$ cat src/rtl/swg_seq_pkg.sv
// Shared types and default widths for the sliding-window-generator loop sequencer.
// The configuration word carries the iteration counts, head increments and tail increments of one feature map.
package swg_seq_pkg;

  localparam int unsigned DEF_INCR_BITWIDTH = 9;
  localparam int unsigned DEF_CNT_BITWIDTH  = 8;
  localparam int unsigned NUM_LEVELS        = 5;

  typedef enum logic [1:0] {
    IDLE = 2'd0,
    LOAD = 2'd1,
    RUN  = 2'd2
  } state_e;

  // Level numbering matches the counter index, innermost first.
  typedef enum logic [2:0] {
    LVL_SIMD = 3'd0,
    LVL_KW   = 3'd1,
    LVL_KH   = 3'd2,
    LVL_W    = 3'd3,
    LVL_H    = 3'd4,
    LVL_LAST = 3'd5
  } level_e;

  typedef struct packed {
    logic [DEF_CNT_BITWIDTH-1:0]         iter_h;
    logic [DEF_CNT_BITWIDTH-1:0]         iter_w;
    logic [DEF_CNT_BITWIDTH-1:0]         iter_kh;
    logic [DEF_CNT_BITWIDTH-1:0]         iter_kw;
    logic [DEF_CNT_BITWIDTH-1:0]         iter_simd;
    logic signed [DEF_INCR_BITWIDTH-1:0] head_simd;
    logic signed [DEF_INCR_BITWIDTH-1:0] head_kw;
    logic signed [DEF_INCR_BITWIDTH-1:0] head_kh;
    logic signed [DEF_INCR_BITWIDTH-1:0] head_w;
    logic signed [DEF_INCR_BITWIDTH-1:0] head_h;
    logic [DEF_INCR_BITWIDTH-1:0]        tail_w;
    logic [DEF_INCR_BITWIDTH-1:0]        tail_h;
    logic [DEF_INCR_BITWIDTH-1:0]        tail_last;
  } cfg_t;

  function automatic logic [DEF_CNT_BITWIDTH-1:0] cfg_iter(input cfg_t c, input int unsigned lvl);
    logic [DEF_CNT_BITWIDTH-1:0] it;
    case (lvl)
      0:       it = c.iter_simd;
      1:       it = c.iter_kw;
      2:       it = c.iter_kh;
      3:       it = c.iter_w;
      default: it = c.iter_h;
    endcase
    return it;
  endfunction

endpackage

$ cat src/rtl/swg_seq_loop_counter.sv
// One loop level: down-counter reloaded to iter-1 (iter of 0 behaves as 1), never wraps below 0.
module swg_seq_loop_counter
  import swg_seq_pkg::*;
#(
  parameter int unsigned W = DEF_CNT_BITWIDTH
) (
  input  logic         clk_i,
  input  logic         rst_i,
  input  logic         load_i,
  input  logic [W-1:0] iter_i,
  input  logic         dec_i,
  output logic         is_zero_o
);

  logic [W-1:0] cnt_q, cnt_d, reload;

  always_comb begin
    reload = (iter_i == '0) ? '0 : iter_i - W'(1);
    cnt_d  = cnt_q;
    if (load_i) begin
      cnt_d = reload;
    end else if (dec_i && (cnt_q != '0)) begin
      cnt_d = cnt_q - W'(1);
    end
  end

  always_ff @(posedge clk_i or posedge rst_i) begin
    if (rst_i) begin
      cnt_q <= '0;
    end else begin
      cnt_q <= cnt_d;
    end
  end

  assign is_zero_o = (cnt_q == '0);

endmodule

$ cat src/rtl/swg_loop_sequencer.sv
// Five-level loop nest (H, W, KH, KW, SIMD) emitting per-fetch read-address and tail increments.
// A shadow register holds the next configuration; it is swapped in only at a feature-map boundary.
module swg_loop_sequencer
  import swg_seq_pkg::*;
#(
  parameter int unsigned INCR_BITWIDTH = DEF_INCR_BITWIDTH,
  parameter int unsigned CNT_BITWIDTH  = DEF_CNT_BITWIDTH
) (
  input  logic                            ap_clk,
  input  logic                            ap_rst,
  // cfg_valid/cfg_ready: a configuration transfers on a rising edge where both are high;
  // cfg_ready depends only on the shadow register, never on cfg_valid.
  input  logic                            cfg_valid,
  output logic                            cfg_ready,
  input  cfg_t                            cfg_data,
  input  logic                            advance,
  output logic                            running,
  output logic signed [INCR_BITWIDTH-1:0] addr_incr,
  output logic [INCR_BITWIDTH-1:0]        tail_incr,
  output logic                            fm_last,
  output state_e                          dbg_state_o
);

  state_e                state_q, state_d;
  cfg_t                  shadow_q, shadow_d, active_q, active_d, load_src;
  logic                  shadow_full_q, shadow_full_d;
  logic [NUM_LEVELS-1:0] cnt_zero, cnt_load, cnt_dec;
  level_e                sel;
  logic                  adv_run, swap;

  // FSM: state register
  always_ff @(posedge ap_clk or posedge ap_rst) begin
    if (ap_rst) begin
      state_q <= IDLE;
    end else begin
      state_q <= state_d;
    end
  end

  // FSM: next state
  always_comb begin
    state_d = state_q;
    case (state_q)
      IDLE:    if (shadow_full_q) state_d = LOAD;
      LOAD:    state_d = RUN;
      RUN:     state_d = RUN;
      default: state_d = IDLE;
    endcase
  end

  // FSM: outputs
  always_comb begin
    running     = (state_q == RUN);
    cfg_ready   = !shadow_full_q;
    dbg_state_o = state_q;
  end

  // Innermost level with a nonzero counter is the one that steps on the next advance.
  always_comb begin
    sel = LVL_LAST;
    for (int i = NUM_LEVELS - 1; i >= 0; i--) begin
      if (!cnt_zero[i]) sel = level_e'(3'(i));
    end
  end

  assign adv_run  = advance && (state_q == RUN);
  assign swap     = (state_q == LOAD) || (adv_run && (sel == LVL_LAST) && shadow_full_q);
  assign load_src = swap ? shadow_q : active_q;

  always_comb begin
    cnt_dec  = '0;
    cnt_load = '0;
    for (int i = 0; i < NUM_LEVELS; i++) begin
      cnt_dec[i]  = adv_run && (sel == level_e'(3'(i)));
      cnt_load[i] = (state_q == LOAD) || (adv_run && (3'(sel) > 3'(i)));
    end
  end

  for (genvar g = 0; g < NUM_LEVELS; g++) begin : g_cnt
    swg_seq_loop_counter #(
      .W(CNT_BITWIDTH)
    ) u_cnt (
      .clk_i    (ap_clk),
      .rst_i    (ap_rst),
      .load_i   (cnt_load[g]),
      .iter_i   (cfg_iter(load_src, g)),
      .dec_i    (cnt_dec[g]),
      .is_zero_o(cnt_zero[g])
    );
  end

  // A handshake and a swap can never coincide: the swap needs a full shadow, the handshake an empty one.
  always_comb begin
    shadow_d      = shadow_q;
    shadow_full_d = shadow_full_q;
    active_d      = active_q;
    if (swap) begin
      active_d      = shadow_q;
      shadow_full_d = 1'b0;
    end
    if (cfg_valid && cfg_ready) begin
      shadow_d      = cfg_data;
      shadow_full_d = 1'b1;
    end
  end

  always_ff @(posedge ap_clk or posedge ap_rst) begin
    if (ap_rst) begin
      shadow_q      <= '0;
      shadow_full_q <= 1'b0;
      active_q      <= '0;
    end else begin
      shadow_q      <= shadow_d;
      shadow_full_q <= shadow_full_d;
      active_q      <= active_d;
    end
  end

  // Decoded purely from the counters, active config and state register.
  always_comb begin
    addr_incr = '0;
    tail_incr = '0;
    fm_last   = 1'b0;
    if (running) begin
      case (sel)
        LVL_SIMD: addr_incr = active_q.head_simd;
        LVL_KW:   addr_incr = active_q.head_kw;
        LVL_KH:   addr_incr = active_q.head_kh;
        LVL_W:    addr_incr = active_q.head_w;
        default:  addr_incr = active_q.head_h;
      endcase
      if (!cnt_zero[3]) begin
        tail_incr = active_q.tail_w;
      end else if (!cnt_zero[4]) begin
        tail_incr = active_q.tail_h;
      end else begin
        tail_incr = active_q.tail_last;
      end
      fm_last = (sel == LVL_LAST);
    end
  end

endmodule

$ cat config.mk
export PLATFORM = asap7
export DESIGN_NAME = swg_loop_sequencer
export DESIGN_NICKNAME = d
export VERILOG_FILES = /design/src/rtl/swg_seq_pkg.sv /design/src/rtl/swg_seq_loop_counter.sv /design/src/rtl/swg_loop_sequencer.sv
export SDC_FILE = /design/constraint.sdc
export NUM_CORES = 1
export LEC_CHECK = 0
export BUFFER_PORTS_ARGS = -buffer_cell BUFx2_ASAP7_75t_R
export CAP_MARGIN = 20
export CORE_ASPECT_RATIO = 2
export CORE_MARGIN = 2
export CORE_UTILIZATION = 41
export CORNER = WC
export CTS_CLUSTER_DIAMETER = 25
export CTS_CLUSTER_SIZE = 24
export DETAILED_ROUTE_END_ITERATION = 16
export PLACE_DENSITY_LB_ADDON = 0.15
export SLEW_MARGIN = 20
export SYNTH_ARGS = -nofsm -noshare
export SYNTH_HDL_FRONTEND = slang
export SYNTH_SLANG_ARGS = --single-unit
$ cat constraint.sdc
# times in ps, capacitances in fF
create_clock -name ap_clk -period 2590 [get_ports ap_clk]
set_clock_uncertainty 5 [all_clocks]
set_input_delay 129.5 -clock ap_clk [delete_from_list [all_inputs] [get_ports ap_clk]]
set_output_delay 129.5 -clock ap_clk [all_outputs]
set_load 0.5 [all_outputs]
; ---- Yosys cells after proc, flatten, opt, wreduce, memory -nomap -nowiden
; Cells that the tools add are included.
[word_totals]
ff_bits = 267
input_bits = 116
output_inout_bits = 23
elab_cells = 137
[op_classes]
add_sub_neg = 10
magnitude_cmp = 5
eq_ne = 8
mux = 31
reduce_logical = 50
[op_table]
columns = op, n
row1 = $mux 8, 15
row2 = $mux 112, 1
row3 = $logic_not 8->1, 10
row4 = $sub 8x1->8 const B, 10
row5 = $reduce_bool 8->1, 5
row6 = $mux 9, 4
row7 = $pmux 9 s4, 1
row8 = $logic_and 1x1->1, 19
row9 = $mux 3, 4
row10 = $reduce_bool 2->1, 6
row11 = $eq 3x2->1 const B, 2
row12 = $eq 3x3->1 const B, 2
row13 = $gt 3x1->1 const B, 2
row14 = $gt 3x2->1 const B, 2
row15 = $logic_or 1x1->1, 6
row16 = $mux 1, 4
row17 = $pmux 2 s2, 1
row18 = $eq 3x1->1 const B, 1
row19 = $gt 3x3->1 const B, 1
row20 = $logic_not 3->1, 1
row21 = $eq 2x1->1 const B, 1
row22 = $eq 2x2->1 const B, 1
row23 = $logic_not 2->1, 1
row24 = $mux 2, 1
row25 = 3 further kinds, 3

; ---- Logic depth before layout (Yosys ltp)
; Gate-level depths: netlist of run 1.
[depth]
ltp_word = 14
mapped_depth = 11
mapped_depth_nobuf = 9

; ---- By module
; Synthesis of run 1 repeated with hierarchy kept, for this count alone.
[unflattened]
hier_cells = 1342
hier_area_um2 = 214.807
[modules_own_cells]
columns = module, instances, cells_each, area_each_um2, seq_area_each_um2
row1 = swg_loop_sequencer, 1, 992, 165.818, 86.051
row2 = swg_seq_loop_counter, 5, 70, 9.798, 3.033

; ---- Least setup slack after synthesis of run 1
; Ideal clock, no wire load.
[synth_path]
path_type = register to register
startpoint = register g_cnt[0].u_cnt.cnt_q[0]
endpoint = register g_cnt[2].u_cnt.cnt_q[6]
setup_time_ps = 37.9
arrival_ps = 604.0
required_time_ps = 2547.1
slack_ps = 1943.1
stages_incl_launch_ff = 11
n_path_buf = 2
period_less_slack_ps = 646.9
cell_sequence = DFFASRHQNx1 > AND4x2 > NAND2x1 > OR4x1 > BUFx3 > BUFx3 > OA211x2 > AO211x2 > OR5x1 > OA211x2 > AOI21x1
[synth_between]
elab_chain_len = 10
word_cells_on_any_way = 18
classes_between = add/sub: 1 / order compare: 1 / eq/ne: 2 / mux: 4 / reduce/logical: 10
[synth_lines]
columns = item, line
row1 = "start, declared", swg_seq_loop_counter.sv:15  ; logic [W-1:0] cnt_q, cnt_d, reload;
row2 = "start signal, assigned", swg_seq_loop_counter.sv:31  ; cnt_q <= cnt_d;
row3 = $logic_not 8->1 (*), swg_seq_loop_counter.sv:35  ; assign is_zero_o = (cnt_q == '0);
row4 = $mux 3 (*), swg_loop_sequencer.sv:62  ; if (!cnt_zero[i]) sel = level_e'(3'(i));
row5 = $eq 3x3->1, swg_loop_sequencer.sv:67  ; assign swap = (state_q == LOAD) || (adv_run && (sel == LVL_LAST) && shadow_full_q);
row6 = $logic_and 1x1->1 (2 in series), swg_loop_sequencer.sv:67
row7 = $logic_or 1x1->1, swg_loop_sequencer.sv:67
row8 = $mux 112, --
row9 = $sub 8x1->8 or $logic_not 8->1 (tied branches), swg_seq_loop_counter.sv:18  ; reload = (iter_i == '0) ? '0 : iter_i - W'(1);
row10 = $mux 8, swg_seq_loop_counter.sv:18
row11 = $mux 8, swg_seq_loop_counter.sv:20  ; if (load_i) begin
row12 = "end signal, assigned", swg_seq_loop_counter.sv:31
row13 = "end, declared", swg_seq_loop_counter.sv:15
; Every way passes the cells marked *; elsewhere a longest branch is shown, timed or not.
; A chain may end at the register's enable or synchronous reset.

; ---- Worst setup path after layout of run 1
[layout_path]
startpoint = register g_cnt[4].u_cnt.cnt_q[0]
endpoint = register g_cnt[3].u_cnt.cnt_q[5]
[layout_between]
elab_chain_len = 14
word_cells_on_any_way = 22
classes_between = add/sub: 1 / order compare: 1 / eq/ne: 2 / mux: 8 / reduce/logical: 10
[layout_lines]
columns = item, line
row1 = "start, declared", swg_seq_loop_counter.sv:15
row2 = "start signal, assigned", swg_seq_loop_counter.sv:31
row3 = $logic_not 8->1 (*), swg_seq_loop_counter.sv:35
row4 = $mux 1 (*), swg_loop_sequencer.sv:62
row5 = $mux 3 (*) (4 in series), swg_loop_sequencer.sv:62
row6 = $eq 3x3->1, swg_loop_sequencer.sv:67
row7 = $logic_and 1x1->1 (2 in series), swg_loop_sequencer.sv:67
row8 = $logic_or 1x1->1, swg_loop_sequencer.sv:67
row9 = $mux 112, --
row10 = $sub 8x1->8 or $logic_not 8->1 (tied branches), swg_seq_loop_counter.sv:18
row11 = $mux 8, swg_seq_loop_counter.sv:18
row12 = $mux 8, swg_seq_loop_counter.sv:20
row13 = "end signal, assigned", swg_seq_loop_counter.sv:31
row14 = "end, declared", swg_seq_loop_counter.sv:15
; Marked as above.

==> results of run 1 <==
[kinds of logic after synthesis]
| kind of cell | count (synthesis) | share of synthesized area |
|---|---|---|
| AO/OA/AOI/OAI | 456 | 0.260 |
| XOR/XNOR | 28 | 0.0227 |
| buffers and inverters | 126 | 0.0416 |
| flip-flops | 267 | 0.511 |
| other | 1 | 0.000221 |
| AND/OR/NAND/NOR | 359 | 0.165 |
[state kept, by name, summed over array words and instances (netlist names)]
| register | count |
|---|---|
| g_cnt.u_cnt.cnt_q | 40 |
| dbg_state_o | 2 |
| active_q | 112 |
| shadow_q | 112 |
| shadow_full_q | 1 |
[power groups by stage]
stage | clock (W) | combinational, W | sequential, W
finish | 0.0000601 | 0.000180 | 0.000203
global placement | 0 | 0.000175 | 0.000205
detailed placement | 0 | 0.000176 | 0.000205
CTS | 0.0000614 | 0.000177 | 0.000203
global route | 0.0000640 | 0.000189 | 0.000206
floorplan | 0 | 0.000157 | 0.000198
[area by class of cell]
| type | count | area (sq um) | area share |
|---|---|---|---|
| Sequential cell | 267 | 101 | 0.442 |
| Multi-Input combinational cell | 843 | 88.6 | 0.387 |
| Timing Repair Buffer | 161 | 13.9 | 0.0609 |
| Tie cell | 267 | 11.7 | 0.0510 |
| Tap cell | 228 | 6.65 | 0.0291 |
| Clock buffer | 15 | 4.37 | 0.0191 |
| Inverter | 44 | 2.00 | 0.00873 |
| Clock inverter | 1 | 0.437 | 0.00191 |
[how the worst max path moves through the flow]
stage,depth (start not counted),end,slack (ps)
after floorplan,1,active_q[0],1157
after global placement,10,g_cnt[3].u_cnt.cnt_q[5],1577
after detailed placement,10,g_cnt[3].u_cnt.cnt_q[5],1562
after CTS,10,g_cnt[3].u_cnt.cnt_q[5],1551
after global routing,12,g_cnt[3].u_cnt.cnt_q[5],1514
final,12,g_cnt[3].u_cnt.cnt_q[5],1547
[metal layers]
layer / up-vias / routed length, um / global-route usage
M2: 7540 / 1540 / 0.155
M3: 580 / 2540 / 0.182
M6: 0 / 0 / 0
M7: - / 0 / 0
M4: 76 / 365 / 0.0229
M5: 0 / 138 / 0.0181
M1: 4755 / - / -
[Yosys cell counts, types with 2 or more instances]
library cell	instances
XNOR2x2	15
NOR3x1	3
NOR2x1	10
BUFx2	67
OR2x2	7
OAI21x1	9
AO21x2	2
AND4x2	2
OR3x1	7
AND5x2	2
AO21x1	72
INVx2	2
DFFASRHQNx1	267
NAND2x1	151
AOI22x1	5
OA22x2	9
AO221x1	9
AO32x1	12
XOR2x2	12
OA222x2	8
OA21x2	135
AOI211x1	13
INVx1	42
AOI21x1	120
AND3x1	34
OR4x1	5
OA211x2	53
AND2x2	118
OAI22x1	3
BUFx3	13
AND4x1	16
[through the flow]
| stage | cell area, sq um | utilization | hold slack [ps] | worst slack, ps |
|---|---|---|---|---|
| after floorplan | 210 | - | 72.9 | 1157 |
| after global placement | 222 | 0.466 | 79.2 | 1577 |
| after detailed placement | 222 | 0.466 | 80.8 | 1562 |
| after CTS | 226 | 0.476 | 33.6 | 1551 |
| after global routing | 229 | 0.481 | 14.0 | 1514 |
| final | 229 | 0.481 | 17.9 | 1547 |
[critical path, cell delays in order, from the launching register on]
cell and delay [ps]:
DFFASRHQNx1 128, AND4x1 130, NAND2x1 78, OR4x1 119, BUFx2 100, OAI21x1 64, BUFx6f 60, BUFx16f 53
BUFx16f 42, AOI21x1 45, OR4x1 77, AND2x2 45, AO221x1 46
==> reports/metrics.csv, run 1 <==
stage,metric,value,unit
route,TritonRoute pass-1 iters,4,
cts,htree depth,1,
cts,clk buf depth,3,
placement,DP HPWL,3420,um
setup_path,r2r endpoint,g_cnt[3].u_cnt.cnt_q[5],
route,Vias/cell,7.09,
run,Max-Cap Viols,0,
cells_and_area,post-layout instance count excluding filler cells,1826,
cells_and_area,nets,1715,
logic_synthesis,fraction of registers with async set/reset,1.00,
setup_path,R2R depth,12,
cts,"Clk pin slew, worst setup/hold paths",30,ps
pwr,sequential power share,0.458,
floorplan,DIE WIDTH,19.5,um
setup_path,Crit. Startpoint,g_cnt[4].u_cnt.cnt_q[0],
global_routing,vias in the first global route,11800,
outcome,outcome,"complete, no violations",
pwr,pwr/cell area,1930,nW/um^2
cells_and_area,P&R area growth vs syn,15.5,%
logic_synthesis,Main synth FF type,DFFASRHQNx1,
setup_path,Reg-to-Reg Start,g_cnt[4].u_cnt.cnt_q[0],
floorplan,Die Area,686,sq um
sta,Fmax achieved,959,MHz
placement,# port buffers,138,
cells_and_area,n_diodes,0,
setup_path,CP Launch Type,flip-flop,
sta,Worst Max-Slew Pin Slew,256,ps
logic_synthesis,"flops & latches, synth",267,
logic_synthesis,cell taking the most area after synthesis,DFFASRHQNx1,
pwr,Clock Power Share,0.136,
floorplan,initial core utilization,0.417,
sta,RSZ-0062 raised after global routing,no,
sta,Final Setup Violations,0,
setup_path,Worst R2R Setup Slack,1547,ps
setup_path,Crit. End Element,flip-flop,
setup_path,Required @ worst endpoint,2690,ps
floorplan,Die Y,35.1,um
cts,CTS tree,built,
logic_synthesis,Post-Synthesis Cells,1237,
pwr,Worst IR Drop VDD,0.560,mV
logic_synthesis,cell area after synthesis,198,sq um
sta,accumulated negative setup slack,0,ps
cts,Post-CTS Setup Repair Bufs,0,
pwr,switch share,0.348,
cts,Clk Tree Root Cell,BUFx8,
pwr,Leak Pwr,2130,nW
logic_synthesis,unique cell type count in the Yosys netlist,45,
logic_synthesis,warnings from Yosys,1,
route,DR DRC count,0,
logic_synthesis,"Seq/Total Area, Yosys",0.511,
pwr,P_sw,0.000154,W
pwr,Logic pwr share,0.406,
floorplan,I/O Pins,139,
placement,gpl congestion,0.564,
sta,Final Max Tran Viols,0,
cts,Num Clock Sinks,267,
logic_synthesis,average size of a mapped cell,0.160,sq um
worst_hold_path,worst hold path type,in2async,
logic_synthesis,Synth area leaders,"DFFASRHQNx1 51%, AOI21x1 7.1%, OA21x2 7.0%",
cells_and_area,fillers,2444,
floorplan,site row count,114,
global_routing,largest net degree at the start of global routing,89,
floorplan,core area,475,sq um
setup_path,critical-path maximum fanout,39,
global_routing,first-pass GRT wire length,6900,um
logic_synthesis,post-synth top area share,0.511,
placement,dpl cells,1802,
cells_and_area,share of cells above drive strength 1,0.344,
cells_and_area,most frequent cells in the layout,"267 x DFFASRHQNx1, 267 x TIEHIx1, 151 x NAND2x1",
setup_path,Setup CP Type,reg2reg,
cts,CTS buffer count,15,
sta,Final min period,1043,ps
route,DR iter-0 viols,414,
cts,Clock Latency Late Sink,120,ps
global_routing,Total GRT Usage,0.0785,
sta,final-report hold violation count,0,
pwr,"Power, Total",0.000442,W
cts,hold buffer count at cts,0,
pwr,internal power,0.000286,W
setup_path,Worst Path Arrival,1143,ps
route,WL final,4580,um
route,routed length per instance,2.51,um
global_routing,GRT overflow,0,
route,Vias,13000,
sta,Slew headroom,0.199,
sta,period utilisation layout,0.403,
cts,# resized after CTS,0,
route,post-route ant nets,0,
Power figures use the tool's default switching activity.
==> run 2, diff against run 1 <==
- clock period: 2590 -> 1080 ps (I/O delays scaled with it)
==> reports/metrics.csv, run 2 (synthesized netlist as in run 1, its figures left out) <==
stage,metric,value,unit
sta,final-report hold violation count,0,
route,post-route ant nets,0,
floorplan,Die Area,686,sq um
setup_path,Crit. End Element,flip-flop,
cts,Clk Tree Root Cell,BUFx8,
sta,Fmax achieved,1140,MHz
placement,dpl cells,1806,
setup_path,Worst Path Arrival,981,ps
global_routing,largest net degree at the start of global routing,94,
cells_and_area,top flop regs,"active_q (112), shadow_q (112), g_cnt.u_cnt.cnt_q (40)",
global_routing,vias in the first global route,13300,
sta,Final min period,874,ps
setup_path,Worst R2R Setup Slack,206,ps
cells_and_area,n_diodes,0,
cts,# resized after CTS,0,
setup_path,Setup CP Type,reg2reg,
sta,RSZ-0062 raised after global routing,no,
route,Vias,13900,
cts,Num Clock Sinks,267,
pwr,pwr/cell area,4350,nW/um^2
cells_and_area,post-layout instance count excluding filler cells,2058,
worst_hold_path,hold wc startpoint,cfg_data[14],
global_routing,GRT overflow,0,
sta,Final Max Tran Viols,0,
route,DR iter-0 viols,322,
cts,CTS buffer count,15,
sta,accumulated negative setup slack,0,ps
setup_path,R2R depth,9,
cells_and_area,nets,1946,
cts,Clock Latency Late Sink,123,ps
sta,min setup slack post-route,206,ps
setup_path,r2r endpoint,g_cnt[4].u_cnt.cnt_q[6],
setup_path,critical-path maximum fanout,57,
placement,DP HPWL,3350,um
setup_path,CP Launch Type,flip-flop,
cells_and_area,share of cells above drive strength 1,0.427,
placement,"worst slack, placed",193,ps
sta,Slew headroom,0.252,
sta,Final Setup Violations,0,
run,Max-Cap Viols,0,
placement,# port buffers,138,
floorplan,Die Y,35.1,um
setup_path,Required @ worst endpoint,1187,ps
cts,"Clk pin slew, worst setup/hold paths",25,ps
pwr,Worst IR Drop VDD,2.06,mV
worst_hold_path,hold-critical path depth,4,
floorplan,DIE WIDTH,19.5,um
route,routed length on M2,1600,um
setup_path,Reg-to-Reg Start,g_cnt[4].u_cnt.cnt_q[4],
floorplan,site row count,114,
placement,gpl congestion,0.563,
worst_hold_path,worst hold path type,in2reg,
route,WL final,4650,um
sta,Worst Max-Slew Pin Slew,239,ps
outcome,outcome,"complete, no violations",
route,Vias/cell,6.78,
cells_and_area,fillers,2442,
cells_and_area,P&R area growth vs syn,24.0,%
global_routing,Total GRT Usage,0.0801,
global_routing,first-pass GRT wire length,7270,um
floorplan,I/O Pins,139,
sta,period utilisation layout,0.810,
cts,clk buf depth,3,
cells_and_area,Util after Layout,0.517,
pwr,Leak Pwr,2320,nW
cts,CTS tree,built,
route,DR WL M3,2610,um
route,DR DRC count,0,
cts,htree depth,1,
route,TritonRoute pass-1 iters,4,
floorplan,core area,475,sq um
route,DR WL M4,341,um
sta,final hold slack,9.18,ps
route,routed length per instance,2.26,um
cells_and_area,"most common cell after layout, fill and taps aside",BUFx2,
cells_and_area,most frequent cells in the layout,"378 x BUFx2, 267 x DFFASRHQNx1, 267 x TIEHIx1",
floorplan,initial core utilization,0.417,
worst_hold_path,hold endpoint,shadow_q[14],
run 2: how the worst max path moves through the flow:
| stage | from | cells past startpoint | slack [ps] | endpoint |
|---|---|---|---|---|
| floorplan | ap_rst | 1 | 385 | active_q[0] |
| detailed placement | g_cnt[4].u_cnt.cnt_q[4] | 9 | 193 | g_cnt[4].u_cnt.cnt_q[6] |
| global route | g_cnt[4].u_cnt.cnt_q[4] | 9 | 170 | g_cnt[4].u_cnt.cnt_q[6] |
| CTS | g_cnt[4].u_cnt.cnt_q[4] | 9 | 191 | g_cnt[4].u_cnt.cnt_q[6] |
| global placement | g_cnt[4].u_cnt.cnt_q[4] | 9 | 201 | g_cnt[4].u_cnt.cnt_q[6] |
| finish | g_cnt[4].u_cnt.cnt_q[4] | 9 | 206 | g_cnt[4].u_cnt.cnt_q[6] |
run 2: through the flow:
stage | power [W] | area, sq um
detailed placement | 0.000911 | 222
global route | 0.00111 | 246
CTS | 0.00107 | 243
floorplan | 0.000846 | 210
finish | 0.00107 | 246
global placement | 0.000907 | 222
run 2: cell type report:
cell class / instances / area (sq um) / share of cell area
Sequential cell: 267 / 101 / 0.412
Multi-Input combinational cell: 843 / 88.6 / 0.361
Timing Repair Buffer: 392 / 30.4 / 0.124
Tie cell: 267 / 11.7 / 0.0476
Tap cell: 228 / 6.65 / 0.0271
Clock buffer: 15 / 4.37 / 0.0178
Inverter: 44 / 2.03 / 0.00825
Clock inverter: 2 / 0.583 / 0.00238
run 2: metal layers:
| metal | global-route usage | part of all wire |
|---|---|---|
| M7 | 0 | 0 |
| M6 | 0 | 0 |
| M5 | 0.0137 | 0.021 |
| M4 | 0.0195 | 0.073 |
| M3 | 0.189 | 0.56 |
| M2 | 0.162 | 0.34 |
run 2: power by group:
| part | switching, W | internal, W |
|---|---|---|
| clock network | 0.0000779 | 0.0000693 |
| logic | 0.000204 | 0.000231 |
| registers | 0.0000922 | 0.000392 |
run 2: repair_timing:
item,4_1_cts,5_1_grt
endpoints found under the hold margin,203,12
setup buffers,0,0
hold buffers,227,2
run 2: worst max-delay path, cell delays in order (launching register included):
cell and delay [ps]:
DFFASRHQNx1 114, AND4x1 106, NAND2x1 81, OR4x1 142, OAI21x1 49, BUFx5 91, BUFx5 132, AO221x1 76
AO21x1 33, AOI22x1 17
